## src/rtl/fib_wb_pkg.sv

```systemverilog
// rtl/fib_wb_pkg.sv - shared state encoding and register map for the Fibonacci Wishbone initiator
package fib_wb_pkg;

   typedef enum logic [2:0] {
      ST_IDLE,
      ST_WR_START,
      ST_WR_CLR,
      ST_POLL,
      ST_RD_RES,
      ST_RESP
   } fib_state_t;

   localparam logic [31:0] CTRL_OFS   = 32'h0;
   localparam logic [31:0] STATUS_OFS = 32'h4;
   localparam logic [31:0] RESULT_OFS = 32'h8;

   localparam int CTRL_ST_BIT     = 8;
   localparam int STATUS_DONE_BIT = 0;

   function automatic logic [31:0] ctrl_word(input logic [7:0] n, input logic st);
      logic [31:0] w;
      w = {24'h0, n};
      w[CTRL_ST_BIT] = st;
      return w;
   endfunction

endpackage

```

## src/rtl/fib_wb_xfer.sv

```systemverilog
// rtl/fib_wb_xfer.sv - single Wishbone classic transfer engine with ack timeout
module fib_wb_xfer #(
   parameter int ACK_TIMEOUT = 16
) (
   input  logic        clk,
   input  logic        rst_n,
   input  logic        req,
   input  logic        we,
   input  logic [31:0] adr,
   input  logic [31:0] wdat,
   output logic        done,
   output logic        timeout,
   output logic [31:0] rdat,
   output logic        wbm_cyc_o,
   output logic        wbm_stb_o,
   output logic        wbm_we_o,
   output logic [3:0]  wbm_sel_o,
   output logic [31:0] wbm_adr_o,
   output logic [31:0] wbm_dat_o,
   input  logic [31:0] wbm_dat_i,
   input  logic        wbm_ack_i
);

   localparam int TW = $clog2(ACK_TIMEOUT + 1);
   localparam logic [TW-1:0] TO_LAST = TW'(ACK_TIMEOUT - 1);

   logic [TW-1:0] wait_cnt;

   // An ack is only meaningful while stb is up, so a late ack after a timeout is dropped here.
   assign done    = wbm_stb_o & wbm_ack_i;
   assign timeout = wbm_stb_o & ~wbm_ack_i & (wait_cnt == TO_LAST);
   assign rdat    = wbm_dat_i;

   // Launch only from the idle bus, which guarantees a low cycle between back-to-back requests.
   always_ff @(posedge clk or negedge rst_n) begin
      if (!rst_n) begin
         wbm_cyc_o <= 1'b0;
         wbm_stb_o <= 1'b0;
         wbm_we_o  <= 1'b0;
         wbm_sel_o <= 4'h0;
         wbm_adr_o <= '0;
         wbm_dat_o <= '0;
         wait_cnt  <= '0;
      end else if (!wbm_stb_o) begin
         wait_cnt <= '0;
         if (req) begin
            wbm_cyc_o <= 1'b1;
            wbm_stb_o <= 1'b1;
            wbm_we_o  <= we;
            wbm_sel_o <= 4'hF;
            wbm_adr_o <= adr;
            wbm_dat_o <= we ? wdat : '0;
         end
      end else if (done || timeout) begin
         wbm_cyc_o <= 1'b0;
         wbm_stb_o <= 1'b0;
         wbm_we_o  <= 1'b0;
         wbm_sel_o <= 4'h0;
         wbm_adr_o <= '0;
         wbm_dat_o <= '0;
         wait_cnt  <= '0;
      end else begin
         wait_cnt <= wait_cnt + 1'b1;
      end
   end

endmodule

```

## src/rtl/fib_wb_initiator.sv

```systemverilog
// rtl/fib_wb_initiator.sv - job-level Wishbone initiator driving the Fibonacci responder
module fib_wb_initiator
   import fib_wb_pkg::*;
#(
   parameter logic [31:0] BASE_ADR    = 32'h3000_0000,
   parameter int          ACK_TIMEOUT = 16,
   parameter int          POLL_MAX    = 1024
) (
   input  logic        wb_clk_i,
   input  logic        wb_rst_ni,
   input  logic        cmd_valid_i,
   output logic        cmd_ready_o,
   input  logic [7:0]  cmd_n_i,
   output logic        rsp_valid_o,
   input  logic        rsp_ready_i,
   output logic [31:0] rsp_fn_o,
   output logic        rsp_err_o,
   output logic        busy_o,
   output logic        wbm_cyc_o,
   output logic        wbm_stb_o,
   output logic        wbm_we_o,
   output logic [3:0]  wbm_sel_o,
   output logic [31:0] wbm_adr_o,
   output logic [31:0] wbm_dat_o,
   input  logic [31:0] wbm_dat_i,
   input  logic        wbm_ack_i
);

   localparam int PW = $clog2(POLL_MAX + 1);
   localparam logic [PW-1:0] POLL_LAST = PW'(POLL_MAX - 1);

   fib_state_t    state;
   logic [7:0]    n_q;
   logic [PW-1:0] poll_cnt;

   logic          xfer_req;
   logic          xfer_we;
   logic [31:0]   xfer_adr;
   logic [31:0]   xfer_wdat;
   logic          xfer_done;
   logic          xfer_timeout;
   logic [31:0]   xfer_rdat;

   assign cmd_ready_o = (state == ST_IDLE);
   assign busy_o      = ~cmd_ready_o;

   // Each bus state holds its request level; the engine ignores it while a transfer is open.
   always_comb begin
      xfer_req  = 1'b1;
      xfer_we   = 1'b0;
      xfer_adr  = BASE_ADR + STATUS_OFS;
      xfer_wdat = '0;
      case (state)
         ST_WR_START: begin
            xfer_we   = 1'b1;
            xfer_adr  = BASE_ADR + CTRL_OFS;
            xfer_wdat = ctrl_word(n_q, 1'b1);
         end
         ST_WR_CLR: begin
            xfer_we   = 1'b1;
            xfer_adr  = BASE_ADR + CTRL_OFS;
            xfer_wdat = ctrl_word(n_q, 1'b0);
         end
         ST_POLL:   xfer_adr = BASE_ADR + STATUS_OFS;
         ST_RD_RES: xfer_adr = BASE_ADR + RESULT_OFS;
         default:   xfer_req = 1'b0;
      endcase
   end

   fib_wb_xfer #(
      .ACK_TIMEOUT(ACK_TIMEOUT)
   ) u_xfer (
      .clk       (wb_clk_i),
      .rst_n     (wb_rst_ni),
      .req       (xfer_req),
      .we        (xfer_we),
      .adr       (xfer_adr),
      .wdat      (xfer_wdat),
      .done      (xfer_done),
      .timeout   (xfer_timeout),
      .rdat      (xfer_rdat),
      .wbm_cyc_o (wbm_cyc_o),
      .wbm_stb_o (wbm_stb_o),
      .wbm_we_o  (wbm_we_o),
      .wbm_sel_o (wbm_sel_o),
      .wbm_adr_o (wbm_adr_o),
      .wbm_dat_o (wbm_dat_o),
      .wbm_dat_i (wbm_dat_i),
      .wbm_ack_i (wbm_ack_i)
   );

   always_ff @(posedge wb_clk_i or negedge wb_rst_ni) begin
      if (!wb_rst_ni) begin
         state       <= ST_IDLE;
         n_q         <= '0;
         poll_cnt    <= '0;
         rsp_valid_o <= 1'b0;
         rsp_err_o   <= 1'b0;
         rsp_fn_o    <= '0;
      end else begin
         case (state)
            ST_IDLE: begin
               if (cmd_valid_i) begin
                  n_q       <= cmd_n_i;
                  poll_cnt  <= '0;
                  rsp_err_o <= 1'b0;
                  rsp_fn_o  <= '0;
                  state     <= ST_WR_START;
               end
            end
            ST_RESP: begin
               if (rsp_ready_i) begin
                  rsp_valid_o <= 1'b0;
                  state       <= ST_IDLE;
               end
            end
            default: begin
               if (xfer_timeout) begin
                  rsp_fn_o    <= '0;
                  rsp_err_o   <= 1'b1;
                  rsp_valid_o <= 1'b1;
                  state       <= ST_RESP;
               end else if (xfer_done) begin
                  case (state)
                     ST_WR_START: state <= ST_WR_CLR;
                     ST_WR_CLR:   state <= ST_POLL;
                     ST_POLL: begin
                        if (xfer_rdat[STATUS_DONE_BIT]) begin
                           state <= ST_RD_RES;
                        end else if (poll_cnt == POLL_LAST) begin
                           rsp_fn_o    <= '0;
                           rsp_err_o   <= 1'b1;
                           rsp_valid_o <= 1'b1;
                           state       <= ST_RESP;
                        end else begin
                           poll_cnt <= poll_cnt + 1'b1;
                        end
                     end
                     ST_RD_RES: begin
                        rsp_fn_o    <= xfer_rdat;
                        rsp_err_o   <= 1'b0;
                        rsp_valid_o <= 1'b1;
                        state       <= ST_RESP;
                     end
                     default: state <= ST_IDLE;
                  endcase
               end
            end
         endcase
      end
   end

endmodule

```

## config.mk

```make
export PLATFORM = asap7
export DESIGN_NAME = fib_wb_initiator
export DESIGN_NICKNAME = d
export VERILOG_FILES = /design/src/rtl/fib_wb_pkg.sv /design/src/rtl/fib_wb_xfer.sv /design/src/rtl/fib_wb_initiator.sv
export SDC_FILE = /design/constraint.sdc
export NUM_CORES = 1
export LEC_CHECK = 0
export BUFFER_PORTS_ARGS = -buffer_cell BUFx2_ASAP7_75t_R
export CORE_MARGIN = 0.5
export CORE_UTILIZATION = 45
export CORNER = WC
export DETAILED_ROUTE_END_ITERATION = 10
export GPL_TIMING_DRIVEN = 0
export HOLD_SLACK_MARGIN = 3.0
export PLACE_DENSITY = 0.86
export SETUP_SLACK_MARGIN = 40.0
export SYNTH_ARGS = -nofsm -noshare
export SYNTH_HDL_FRONTEND = slang
export SYNTH_SLANG_ARGS = --single-unit
```

## constraint.sdc

```tcl
# times in ps, capacitances in fF
create_clock -name wb_clk_i -period 430 [get_ports wb_clk_i]
set_input_delay 43 -clock wb_clk_i [delete_from_list [all_inputs] [get_ports wb_clk_i]]
set_output_delay 43 -clock wb_clk_i [all_outputs]
set_load 0.5 [all_outputs]
```

# Word-level counts from Yosys, hierarchy flattened
# Index checks and enable logic that the tools add are counted.
op_classes:
  add_sub_neg: 2
  n_eq_ne: 18
  muxes: 57
  n_bitwise: 6
  n_reduce_logical: 18
op_table:
  columns: ["operator", "count"]
  rows:
  - ["two-way mux 32 bit", 10]
  - ["case mux 32 bit (2 select lines)", 2]
  - ["two-way mux 11 bit", 6]
  - ["case mux 11 bit (2 select lines)", 1]
  - ["two-way mux 1 bit", 18]
  - ["two-way mux 3 bit", 6]
  - ["case mux 9 bit (2 select lines)", 1]
  - ["two-way mux 4 bit", 3]
  - ["!= test 2 bit, second input constant", 6]
  - ["case mux 3 bit (4 select lines)", 1]
  - ["AND reduction 6 bit", 2]
  - ["nonzero test 4 bit", 3]
  - ["adder 11 x 1 -> 11 bit, second input constant", 1]
  - ["== test 11 x 10 -> 1 bit, second input constant", 1]
  - ["two-way mux 5 bit", 2]
  - ["two-way mux 9 bit", 1]
  - ["!= test 4 x 2 -> 1 bit, second input constant", 2]
  - ["!= test 4 x 3 -> 1 bit, second input constant", 2]
  - ["case mux 1 bit (2 select lines)", 4]
  - ["case mux 4 bit (2 select lines)", 1]
  - ["AND reduction 7 bit", 1]
  - ["== test 3 x 2 -> 1 bit, second input constant", 2]
  - ["== test 3 bit, second input constant", 2]
  - ["!= test 6 x 4 -> 1 bit, second input constant", 1]
  - ["other kinds (14)", 22]
word_totals:
  register_bits: 132
  out_inout_bits: 107
  wordCells: 114

# Logic depth before layout (Yosys ltp)
# Gate-level depths: netlist of the first run.
depth:
  ltp_word: 7
  ltp_mapped: 9
  mapped_depth_nobuf: 7

# Hierarchy
# Synthesis of the first run repeated with hierarchy kept, for this count alone.
unflattened:
  cells_unflattened: 674
  area_unflattened_um2: 95.237
modules_own_cells:
  columns: ["mod", "instances", "cells_each", "area_per_inst_um2", "seq_area_each_um2"]
  rows:
  - ["fib_wb_xfer", 1, 351, 49.514, 27.294]
  - ["fib_wb_initiator", 1, 323, 45.723, 21.228]

# Least setup slack after synthesis of the first run
# OpenSTA, ideal clock, no wires.
synth_timing:
  path_type: "register -> register"
  start: "register poll_cnt[5]"
  end: "register rsp_fn_o[0]"
  t_arrival_ps: 451.8
  required_time_ps: 395.8
  path_slack_ps: -55.9
  stages_incl_launch_ff: 7
  n_path_buf: 1
  period_less_slack_ps: 485.9
  path_cell_list: "DFFASRHQNx1 > OR5x1 > OR4x1 > AO221x2 > NOR2x1 > BUFx2 > AO22x2"
synth_between:
  elab_chain_cells: 3
synth_lines:
  columns: ["item", "line_no", "source"]
  rows:
  - ["start, declared", "fib_wb_initiator.sv:34", "logic [PW-1:0] poll_cnt;"]
  - ["start signal, assigned", "fib_wb_initiator.sv:136", "poll_cnt <= poll_cnt + 1'b1;"]
  - ["== test 11 x 10 -> 1 bit", "fib_wb_initiator.sv:130", "end else if (poll_cnt == POLL_LAST) begin"]
  - ["!= test 4 x 3 -> 1 bit (no line)", null, null]
  - ["AND reduction 6 bit (no line)", null, null]
  - ["end signal, assigned", "fib_wb_initiator.sv:140", "rsp_fn_o <= xfer_rdat;"]
  - ["end, declared", "fib_wb_initiator.sv:16", "output logic [31:0] rsp_fn_o,"]
# No other way between the ends.
# A chain may end at the register's enable or synchronous reset.

# Worst setup path after layout of the first run
layout_timing:
  start: "register poll_cnt[3]"
  end: "register rsp_fn_o[7]"
# The elaborated chain is that of the path after synthesis.

==> impl_metrics.json, run 1 <==
{
  "cellPowerDensity_nw_per_um2": 8874,
  "p_int_mw": 0.4847,
  "finalWeightedCongestion": 0.5276,
  "wl_per_cell_um": 1.661,
  "finalHoldViolations": 0,
  "end_kind": "register",
  "ff2ff_setup_slack_ps": -47,
  "p_comb_frac": 0.606,
  "dp_cells": 700,
  "ant_nets": 0,
  "root_buffer": "BUFx4",
  "violations": "negative setup slack",
  "use_m2": 0.2323,
  "layout-drive-gt1-share": 0.5251,
  "htreeDepth": 3,
  "p_switching_mw": 0.2853,
  "hold_depth": 3,
  "path_delay_family": "compound AO/OA/AOI/OAI gates",
  "r2r-start": "poll_cnt[3]$_DFFE_PN0P_",
  "worst-setup-path-type": "reg -> reg",
  "clk_latency_ps": 91,
  "clock_skew_ps": 6.786,
  "top_usage_layer": "M2",
  "dr.pass1.iters": 4,
  "grt_max_degree": 30,
  "drt_iter0_markers": 88,
  "diodes": 0,
  "vias_per_cell": 5.888,
  "grt_pass1_vias": 4507,
  "p_clk_frac": 0.145,
  "final_core_util": 0.7055,
  "port-buffer-count": 100,
  "core_area_um2": 123.1,
  "grt_usage": 0.1055,
  "syn_to_final_growth_pct": 53.58,
  "mostFrequentLayoutCells": "257 x BUFx2, 75 x DFFASRHQNx1, 75 x TIEHIx1, 65 x INVx1, 51 x TIELOx1",
  "seqPwrFrac": 0.249,
  "swShare": 0.3700,
  "critPathLaunchType": "register",
  "seq_area_frac_synth": 0.5026,
  "syn_area_um2": 56.57,
  "ff2ff_path_depth": 6,
  "path_max_fanout": 10,
  "place_ws_ps": -89.58,
  "drv_slew": 0,
  "final_area_um2": 86.88,
  "vdd_drop_max_mv": 4.386,
  "die_y_um": 12.21,
  "max_freq_ghz": 2.097,
  "min_path_type": "in -> reg",
  "synth_cell_types": 36,
  "num_io_pins": 152,
  "crit_chain": "OR5x1 > OR4x1 > AO221x2 > AO21x2 > BUFx6f > AO22x2",
  "rows": 41,
  "worst_slack_ps": -46.94,
  "critPathArrivalTime_ps": 560,
  "drc": 0,
  "yosysWarnings": 1,
  "clockBufferDepth": 2,
  "final_cells": 840,
  "numCtsBuffers": 9,
  "gr-usage-m4": 0.02892,
  "required_ps": 514,
  "clk_pin_slew_ps": 35,
  "worst_slew_pin_slew_ps": 162.4,
  "syn_inst": 392,
  "start_util": 0.4594,
  "r2r-end": "rsp_fn_o[7]$_DFFE_PN0P_",
  "cts_tree": "done",
  "fin_nets": 798,
  "final_common_cell": "BUFx2",
  "fin_crit_ps": 476.9,
  "grt_first_pass_wirelength_um": 2064,
  "power.leakage_nw": 1033,
  "rsz0062_at_grt": "true",
  "finalSetupViolCount": 52,
  "crit_slowest_cell": "DFFASRHQNx1",
  "maxCapViolCount": 0,
  "fin_setup_tns_ps": -1677,
  "vias": 4946,
  "die-area_um2": 149.1,
  "cts.sinks": 75,
  "critPathMaxStageDelay_ps": 100,
  "post-route-period-util": 1.109,
  "place_area_um2": 72.80,
  "hp-start": "wbm_dat_i[21]",
  "syn_avg_cell_area_um2": 0.1443,
  "status": "finished, violations left",
  "die_w_um": 12.21,
  "ys_ff_latch": 75,
  "wirelength_um": 1395,
  "hold_path_end": "rsp_fn_o[21]$_DFFE_PN0P_",
  "critPathBufInv": 1,
  "relSlewSlack": 0.4925,
  "dp_hpwl_um": 879.4,
  "grt_overflow": 0,
  "grt_use_m3": 0.2160
}
## worst register-to-register path: stages (launching register included)
cell	delay, ps
DFFASRHQNx1	100
OR5x1	83
OR4x1	70
AO221x2	72
AO21x2	61
BUFx6f	41
AO22x2	42
## cell usage after synthesis
master,number,share of area
AO21x1,15,0.023
NOR3x1,1,0.0028
OAI22x1,13,0.034
INVx1,67,0.052
AOI22x1,2,0.0052
OR3x1,9,0.014
XOR2x2,2,0.0057
TIELOx1,1,0.00077
OR4x1,4,0.0072
AND2x2,10,0.015
OA211x2,7,0.014
BUFx2,72,0.093
MAJx2,1,0.0023
OR2x2,4,0.0062
AO22x2,30,0.077
TIEHIx1,1,0.00077
NAND3x1,1,0.0028
INVx2,1,0.0010
NOR2x1,17,0.026
AO221x1,1,0.0026
BUFx3,2,0.0031
OA21x2,3,0.0054
NAND2x1,15,0.023
XNOR2x2,1,0.0028
AO22x1,5,0.012
OA22x2,2,0.0052
OR5x1,1,0.0021
AND3x1,5,0.0077
AO32x1,7,0.014
AO21x2,1,0.0018
DFFASRHQNx1,75,0.50
BUFx6f,3,0.0077
AOI21x1,3,0.0062
AND4x1,5,0.0090
AO221x2,1,0.0028
OAI21x1,4,0.0082
## through the flow
stage	power (mW)	hold slack (ps)
2_1_floorplan	0.4453	14.75
3_3_place_gp	0.5037	77.41
3_5_place_dp	0.5132	64.07
4_1_cts	0.7017	3.053
5_1_grt	0.7960	1.434
6_report	0.7710	7.543
## power groups by stage
stage / Combinational, mW / Clock, mW / Sequential [mW]
2_1_floorplan: 0.248 / 0 / 0.198
3_3_place_gp: 0.304 / 0 / 0.200
4_1_cts: 0.398 / 0.113 / 0.190
3_5_place_dp: 0.312 / 0 / 0.201
5_1_grt: 0.484 / 0.118 / 0.194
6_report: 0.467 / 0.112 / 0.192
## cell families (layout without fill, tap and decap cells)
family                   Yosys count  count (layout)  share of synthesized area
buffers and inverters            145             387                     0.1564
AO/OA/AOI/OAI                     94              94                     0.2119
flip-flops                        75              75                     0.5026
AND/OR/NAND/NOR                   72              72                     0.1168
XOR/XNOR                           3               3                   0.008505
other                              2             126                   0.001546
adder cells (fa/ha/maj)            1               1                   0.002320
## final cells by class
cell class	count	area, um2
fill	540	36.26
clock buffer	13	1.648
tap	82	2.391
multi-input combinational	170	19.99
sequential	75	28.43
buffer	77	7.057
inverter	68	3.033
clock inverter	3	0.2187
tie	126	5.511
timing repair buffer	226	18.60
## layer usage
metal	vias up	routed length (um)
M5	0	71
M4	97	166
M6	0	0
M3	425	717
M7	-	0
M2	2588	439
M1	1836	-
## worst max path at each step
stage                            start  cells past startpoint                  endpoint  slack (ps)
2_1_floorplan  poll_cnt[5]$_DFFE_PN0P_                      6   rsp_fn_o[0]$_DFFE_PN0P_         -49
3_3_place_gp   poll_cnt[3]$_DFFE_PN0P_                      6   rsp_fn_o[5]$_DFFE_PN0P_         -85
6_report       poll_cnt[3]$_DFFE_PN0P_                      6   rsp_fn_o[7]$_DFFE_PN0P_         -47
3_5_place_dp   poll_cnt[3]$_DFFE_PN0P_                      6  rsp_fn_o[16]$_DFFE_PN0P_         -90
5_1_grt        poll_cnt[3]$_DFFE_PN0P_                      6   rsp_fn_o[6]$_DFFE_PN0P_         -52
4_1_cts        poll_cnt[3]$_DFFE_PN0P_                      6  rsp_fn_o[22]$_DFFE_PN0P_         -40
## state kept, by name, indices dropped and copies added (netlist names), 2 cells and up
name,flops
poll_cnt,11
u_xfer.wbm_adr_o,2
rsp_fn_o,32
u_xfer.wait_cnt,5
u_xfer.wbm_dat_o,9
state,3
n_q,8
## repair_timing
| item | 4_1_cts | 5_1_grt |
|---|---|---|
| pin swaps | 13 | 27 |
| resized for setup | 31 | 28 |
| endpoints found under the hold margin | 63 | 19 |
| endpoints found under the setup margin | 68 | 70 |
| hold buffers | 57 | 19 |
| gates cloned | 0 | 3 |
| setup buffers | 35 | 10 |
(Power assumes the default switching activity.)
==> inputs of run 2 (changes only) <==
--- a/config.mk
+++ b/config.mk
@@ -5,13 +5,13 @@
 export SDC_FILE = /design/constraint.sdc
 export NUM_CORES = 1
 export LEC_CHECK = 0
-export BUFFER_PORTS_ARGS = -buffer_cell BUFx2_ASAP7_75t_R
+export BUFFER_PORTS_ARGS = -buffer_cell BUFx4_ASAP7_75t_R
+export CAP_MARGIN = 20
 export CORE_MARGIN = 0.5
 export CORE_UTILIZATION = 45
 export CORNER = WC
 export DETAILED_ROUTE_END_ITERATION = 10
 export GPL_TIMING_DRIVEN = 0
-export HOLD_SLACK_MARGIN = 3.0
 export PLACE_DENSITY = 0.86
 export SETUP_SLACK_MARGIN = 40.0
 export SYNTH_ARGS = -nofsm -noshare
==> impl_metrics.json, run 2 (synthesized netlist as in run 1, its figures left out) <==
{
  "diodes": 0,
  "fin_nets": 757,
  "max_flop_register": "rsp_fn_o",
  "numCtsBuffers": 9,
  "wl_m4_um": 156,
  "status": "finished, violations left",
  "finalSetupViolCount": 44,
  "m3_length_um": 601,
  "path_delay_family": "compound AO/OA/AOI/OAI gates",
  "critPathLaunchType": "register",
  "critPathBufInv": 1,
  "top_regs": "rsp_fn_o x32, poll_cnt x11, u_xfer.wbm_dat_o x9",
  "wl_m2_um": 410,
  "port-buffer-count": 100,
  "clk_pin_slew_ps": 36,
  "finalWeightedCongestion": 0.5272,
  "maxCapViolCount": 0,
  "worst_slack_ps": -44.12,
  "layout-drive-gt1-share": 0.4909,
  "required_ps": 515,
  "rows": 41,
  "worst_hold_slack_ps": -5.886,
  "rsz0062_at_grt": "true",
  "start_util": 0.4594,
  "end_kind": "register",
  "finalHoldViolations": 6,
  "dr.pass1.iters": 3,
  "grt_overflow": 0,
  "vias": 4682,
  "die_w_um": 12.21,
  "num_io_pins": 152,
  "grt_usage": 0.09951,
  "max_freq_ghz": 2.109,
  "crit_slowest_cell": "DFFASRHQNx1",
  "largest_reg_flops": 32,
  "violations": "negative hold slack, negative setup slack",
  "critPathArrivalTime_ps": 559,
  "wl_per_cell_um": 1.546,
  "drt_iter0_markers": 87,
  "vdd_drop_max_mv": 5.659,
  "power_mw": 0.7441,
  "crit_chain": "OR5x1 > OR4x1 > AO221x2 > AO21x2 > BUFx3 > AO22x2",
  "grt_first_pass_wirelength_um": 1935,
  "wirelength_um": 1235,
  "core_area_um2": 123.1,
  "final_core_util": 0.6920,
  "cellPowerDensity_nw_per_um2": 8732,
  "final_common_cell": "BUFx2",
  "vias_per_cell": 5.860,
  "worst-setup-path-type": "reg -> reg",
  "fin_crit_ps": 474.1,
  "power.leakage_nw": 1069,
  "drc": 0,
  "cts_tree": "done",
  "die-area_um2": 149.1,
  "post-route-period-util": 1.103,
  "clockBufferDepth": 2,
  "clock_skew_ps": 6.593,
  "root_buffer": "BUFx4",
  "die_y_um": 12.21,
  "syn_to_final_growth_pct": 50.65,
  "dp_hpwl_um": 836.7,
  "min_path_type": "in -> async",
  "htreeDepth": 3,
  "ant_nets": 0,
  "critPathMaxStageDelay_ps": 99,
  "clk_latency_ps": 91,
  "drv_slew": 0,
  "grt_pass1_vias": 4270,
  "path_max_fanout": 5,
  "cts.sinks": 75,
  "mostFrequentLayoutCells": "128 x BUFx2, 107 x BUFx4, 75 x DFFASRHQNx1, 75 x TIEHIx1, 65 x INVx1",
  "worst_slew_pin_slew_ps": 284.2,
  "relSlewSlack": 0.1119,
  "grt_max_degree": 76
}
[run 2: changes by cell type in the layout (fill, tap and decap cells not counted), moves of 2 or more]
| cell | previous run | this run |
|---|---|---|
| BUFx4 | 10 | 107 |
| INVx3 | 4 | 2 |
| AO22x1 | 2 | 4 |
| BUFx2 | 257 | 128 |
| BUFx10 | 1 | 3 |
| BUFx6f | 21 | 18 |
| AO22x2 | 33 | 31 |
| BUFx12f | 8 | 3 |
| BUFx8 | 3 | 1 |
| AO21x1 | 14 | 16 |
[run 2: report_power, final]
| part | total, mW | switching [mW] | internal (mW) | leakage, nW |
|---|---|---|---|---|
| sequential | 0.191 | 0.0220 | 0.169 | 148 |
| combinational | 0.437 | 0.194 | 0.242 | 887 |
| clock | 0.115 | 0.0537 | 0.0617 | 34.3 |
| total | 0.744 | 0.270 | 0.473 | 1070 |
[run 2: repair_timing]
item / CTS / global route
setup endpoints to repair: 68 / 65
pin swaps: 14 / 13
gates cloned: 0 / 5
gates resized for setup: 20 / 20
hold buffers: 39 / 0
hold endpoints to repair: 39 / 0
setup buffers: 27 / 14
[run 2: per-layer routing]
| layer | track usage | share of wire | vias to the layer above |
|---|---|---|---|
| M5 | 0.04154 | 0.053 | 0 |
| M4 | 0.02758 | 0.13 | 89 |
| M2 | 0.2279 | 0.33 | 2439 |
| M6 | 0 | 0 | 0 |
| M7 | 0 | 0 | - |
| M3 | 0.1955 | 0.49 | 397 |
| M1 | - | - | 1757 |
[run 2: final timing paths]
path | depth (start not counted) | slack (ps) | end | from
min | 1 | -6 | poll_cnt[2]$_DFFE_PN0P_ | wb_rst_ni
max reg2reg | 6 | -44 | rsp_fn_o[27]$_DFFE_PN0P_ | poll_cnt[4]$_DFFE_PN0P_
min reg2reg | 1 | 79 | u_xfer.wbm_dat_o[3]$_DFFE_PN0P_ | n_q[3]$_DFFE_PN0P_
max in group asynchronous | 1 | 351 | state[2]$_DFFE_PN0P_ | wb_rst_ni
max | 6 | -44 | rsp_fn_o[27]$_DFFE_PN0P_ | poll_cnt[4]$_DFFE_PN0P_
min in group wb_clk_i | 3 | 15 | rsp_fn_o[31]$_DFFE_PN0P_ | wbm_dat_i[31]
[run 2: worst register-to-register path, stage delays in order (launching register included)]
cell	delay [ps]
DFFASRHQNx1	99
OR5x1	86
OR4x1	68
AO221x2	72
AO21x2	62
BUFx3	41
AO22x2	41
[run 2: layout make-up]
type,count,area [um2]
inverters,68,3.033
plain buffers,77,6.648
clock inverters,2,0.1604
fillers,584,37.92
repair buffers,184,17.36
multi-input cells,171,19.90
flip-flops and latches,75,28.43
well taps,82,2.391
tie cells,126,5.511
clock buffers,14,1.779
[run 2: through the flow]
stage / setup TNS, ps / hold WS, ps / instance area, um2 / setup slack [ps] / cells
global route: -1897 / -5.317 / 85.22 / -51.21 / 799
finish: -1528 / -5.886 / 85.22 / -44.12 / 799
global placement: -3297 / 82.89 / 75.12 / -84.41 / 698
floorplan: -1909 / 14.75 / 62.52 / -48.83 / 516
detailed placement: -3419 / 84.27 / 75.12 / -87.43 / 698
CTS: -1188 / 6.529 / 82.68 / -35.20 / 780
==> inputs of run 3 (changes only) <==
--- a/config.mk
+++ b/config.mk
@@ -7,6 +7,7 @@
 export LEC_CHECK = 0
 export BUFFER_PORTS_ARGS = -buffer_cell BUFx4_ASAP7_75t_R
 export CAP_MARGIN = 20
+export CORE_ASPECT_RATIO = 1.2
 export CORE_MARGIN = 0.5
 export CORE_UTILIZATION = 45
 export CORNER = WC
==> impl_metrics.json, run 3 (synthesized netlist as in run 1, its figures left out) <==
{
  "num_io_pins": 152,
  "final_common_cell": "BUFx2",
  "largest_reg_flops": 32,
  "r2r-start": "poll_cnt[6]$_DFFE_PN0P_",
  "vias": 4572,
  "numCtsBuffers": 9,
  "die_y_um": 13.28,
  "vias_per_cell": 5.694,
  "vdd_drop_max_mv": 3.519,
  "clockBufferDepth": 2,
  "ant_nets": 0,
  "grt_first_pass_wirelength_um": 1953,
  "cellPowerDensity_nw_per_um2": 8542,
  "core_area_um2": 123.3,
  "required_ps": 514,
  "fin_crit_ps": 471.0,
  "diodes": 0,
  "violations": "negative setup slack",
  "dp_hpwl_um": 829,
  "dr.pass1.iters": 4,
  "worst_slew_pin_slew_ps": 148.4,
  "wirelength_um": 1205,
  "mostFrequentLayoutCells": "123 x BUFx2, 107 x BUFx4, 75 x DFFASRHQNx1, 75 x TIEHIx1, 65 x INVx1",
  "root_buffer": "BUFx4",
  "clk_latency_ps": 91,
  "setup.worst_path.start": "poll_cnt[6]$_DFFE_PN0P_",
  "drv_slew": 0,
  "max_flop_register": "rsp_fn_o",
  "worst_slack_ps": -41.01,
  "layout-drive-gt1-share": 0.4867,
  "critPathArrivalTime_ps": 555,
  "max_freq_ghz": 2.123,
  "relSlewSlack": 0.5362,
  "worst-setup-path-type": "reg -> reg",
  "status": "finished, violations left",
  "cts_tree": "done",
  "die-area_um2": 149.2,
  "hp-start": "wbm_dat_i[24]",
  "syn_to_final_growth_pct": 51.01,
  "fin_nets": 753,
  "fill_cells": 556,
  "grt_max_degree": 76,
  "grt_pass1_vias": 4425,
  "rows": 45,
  "cts.sinks": 75,
  "die_w_um": 11.24,
  "start_util": 0.4586,
  "drt_iter0_markers": 80,
  "fin_setup_tns_ps": -1482,
  "grt_usage": 0.1005,
  "grt_overflow": 0,
  "htreeDepth": 3,
  "wl_per_cell_um": 1.501,
  "power_mw": 0.7297,
  "rsz0062_at_grt": "true",
  "maxCapViolCount": 0,
  "path_max_fanout": 10,
  "finalHoldViolations": 0,
  "finalSetupViolCount": 43,
  "clock_skew_ps": 5.773,
  "finalWeightedCongestion": 0.5341,
  "drc": 0,
  "top_regs": "rsp_fn_o x32, poll_cnt x11, u_xfer.wbm_dat_o x9",
  "critPathLaunchType": "register",
  "clk_pin_slew_ps": 35,
  "power.leakage_nw": 1072,
  "min_path_type": "in -> reg",
  "port-buffer-count": 100,
  "post-route-period-util": 1.095,
  "end_kind": "register"
}
## run 3: final timing paths
kind	to	slack, ps	cells after the start
min reg2reg	u_xfer.wbm_dat_o[2]$_DFFE_PN0P_	82	1
max	rsp_fn_o[9]$_DFFE_PN0P_	-41	6
max reg2reg	rsp_fn_o[9]$_DFFE_PN0P_	-41	6
min	rsp_fn_o[24]$_DFFE_PN0P_	14	3
max in group asynchronous	poll_cnt[9]$_DFFE_PN0P_	315	5
min in group asynchronous	rsp_fn_o[1]$_DFFE_PN0P_	20	4
## run 3: per-layer routing
metal / GRT usage / up-vias / wire length [um]
M7: 0 / - / 0
M6: 0 / 0 / 0
M5: 0.03666 / 0 / 56
M4: 0.02544 / 95 / 140
M3: 0.2050 / 345 / 606
M2: 0.2257 / 2385 / 401
M1: - / 1747 / -
## run 3: repair_timing
item / CTS / global route
pin swaps: 17 / 8
gates cloned: 2 / 0
setup buffers: 29 / 6
endpoints found under the setup margin: 68 / 71
hold buffers: 39 / 3
hold endpoints to repair: 39 / 40
resized for setup: 30 / 9
## run 3: layout make-up
cell class	instances	area (um2)	share of cell area
inverter	68	3.033	0.03550
sequential	75	28.43	0.3328
tap	90	2.624	0.03072
clock inverter	1	0.08748	0.001024
multi-input combinational	170	19.64	0.2299
clock buffer	15	2.085	0.02441
timing repair buffer	181	17.36	0.2033
tie	126	5.511	0.06452
buffer	77	6.648	0.07783
## run 3: metrics by stage
stage / util / area [um2] / setup slack, ps / hold WS, ps / instances
4_1_cts: 0.6793 / 83.79 / -42.01 / 9.473 / 792
3_3_place_gp: 0.6109 / 75.35 / -83.95 / 82.85 / 706
2_1_floorplan: - / 62.52 / -48.83 / 14.75 / 516
5_1_grt: 0.6926 / 85.42 / -53.80 / 7.180 / 803
6_report: 0.6926 / 85.42 / -41.01 / 13.63 / 803
3_5_place_dp: 0.6109 / 75.35 / -90.85 / 83.46 / 706
## run 3: where the power goes
| part | internal (mW) | switching, mW |
|---|---|---|
| logic | 0.225 | 0.185 |
| registers | 0.169 | 0.0222 |
| clock network | 0.0729 | 0.0538 |
## run 3: worst max-delay path, stage by stage (launching register included)
cell and delay, ps:
DFFASRHQNx1 98, OR5x1 83, OR4x1 69, AO221x2 73, AO21x2 59, BUFx6f 38
AO22x2 41
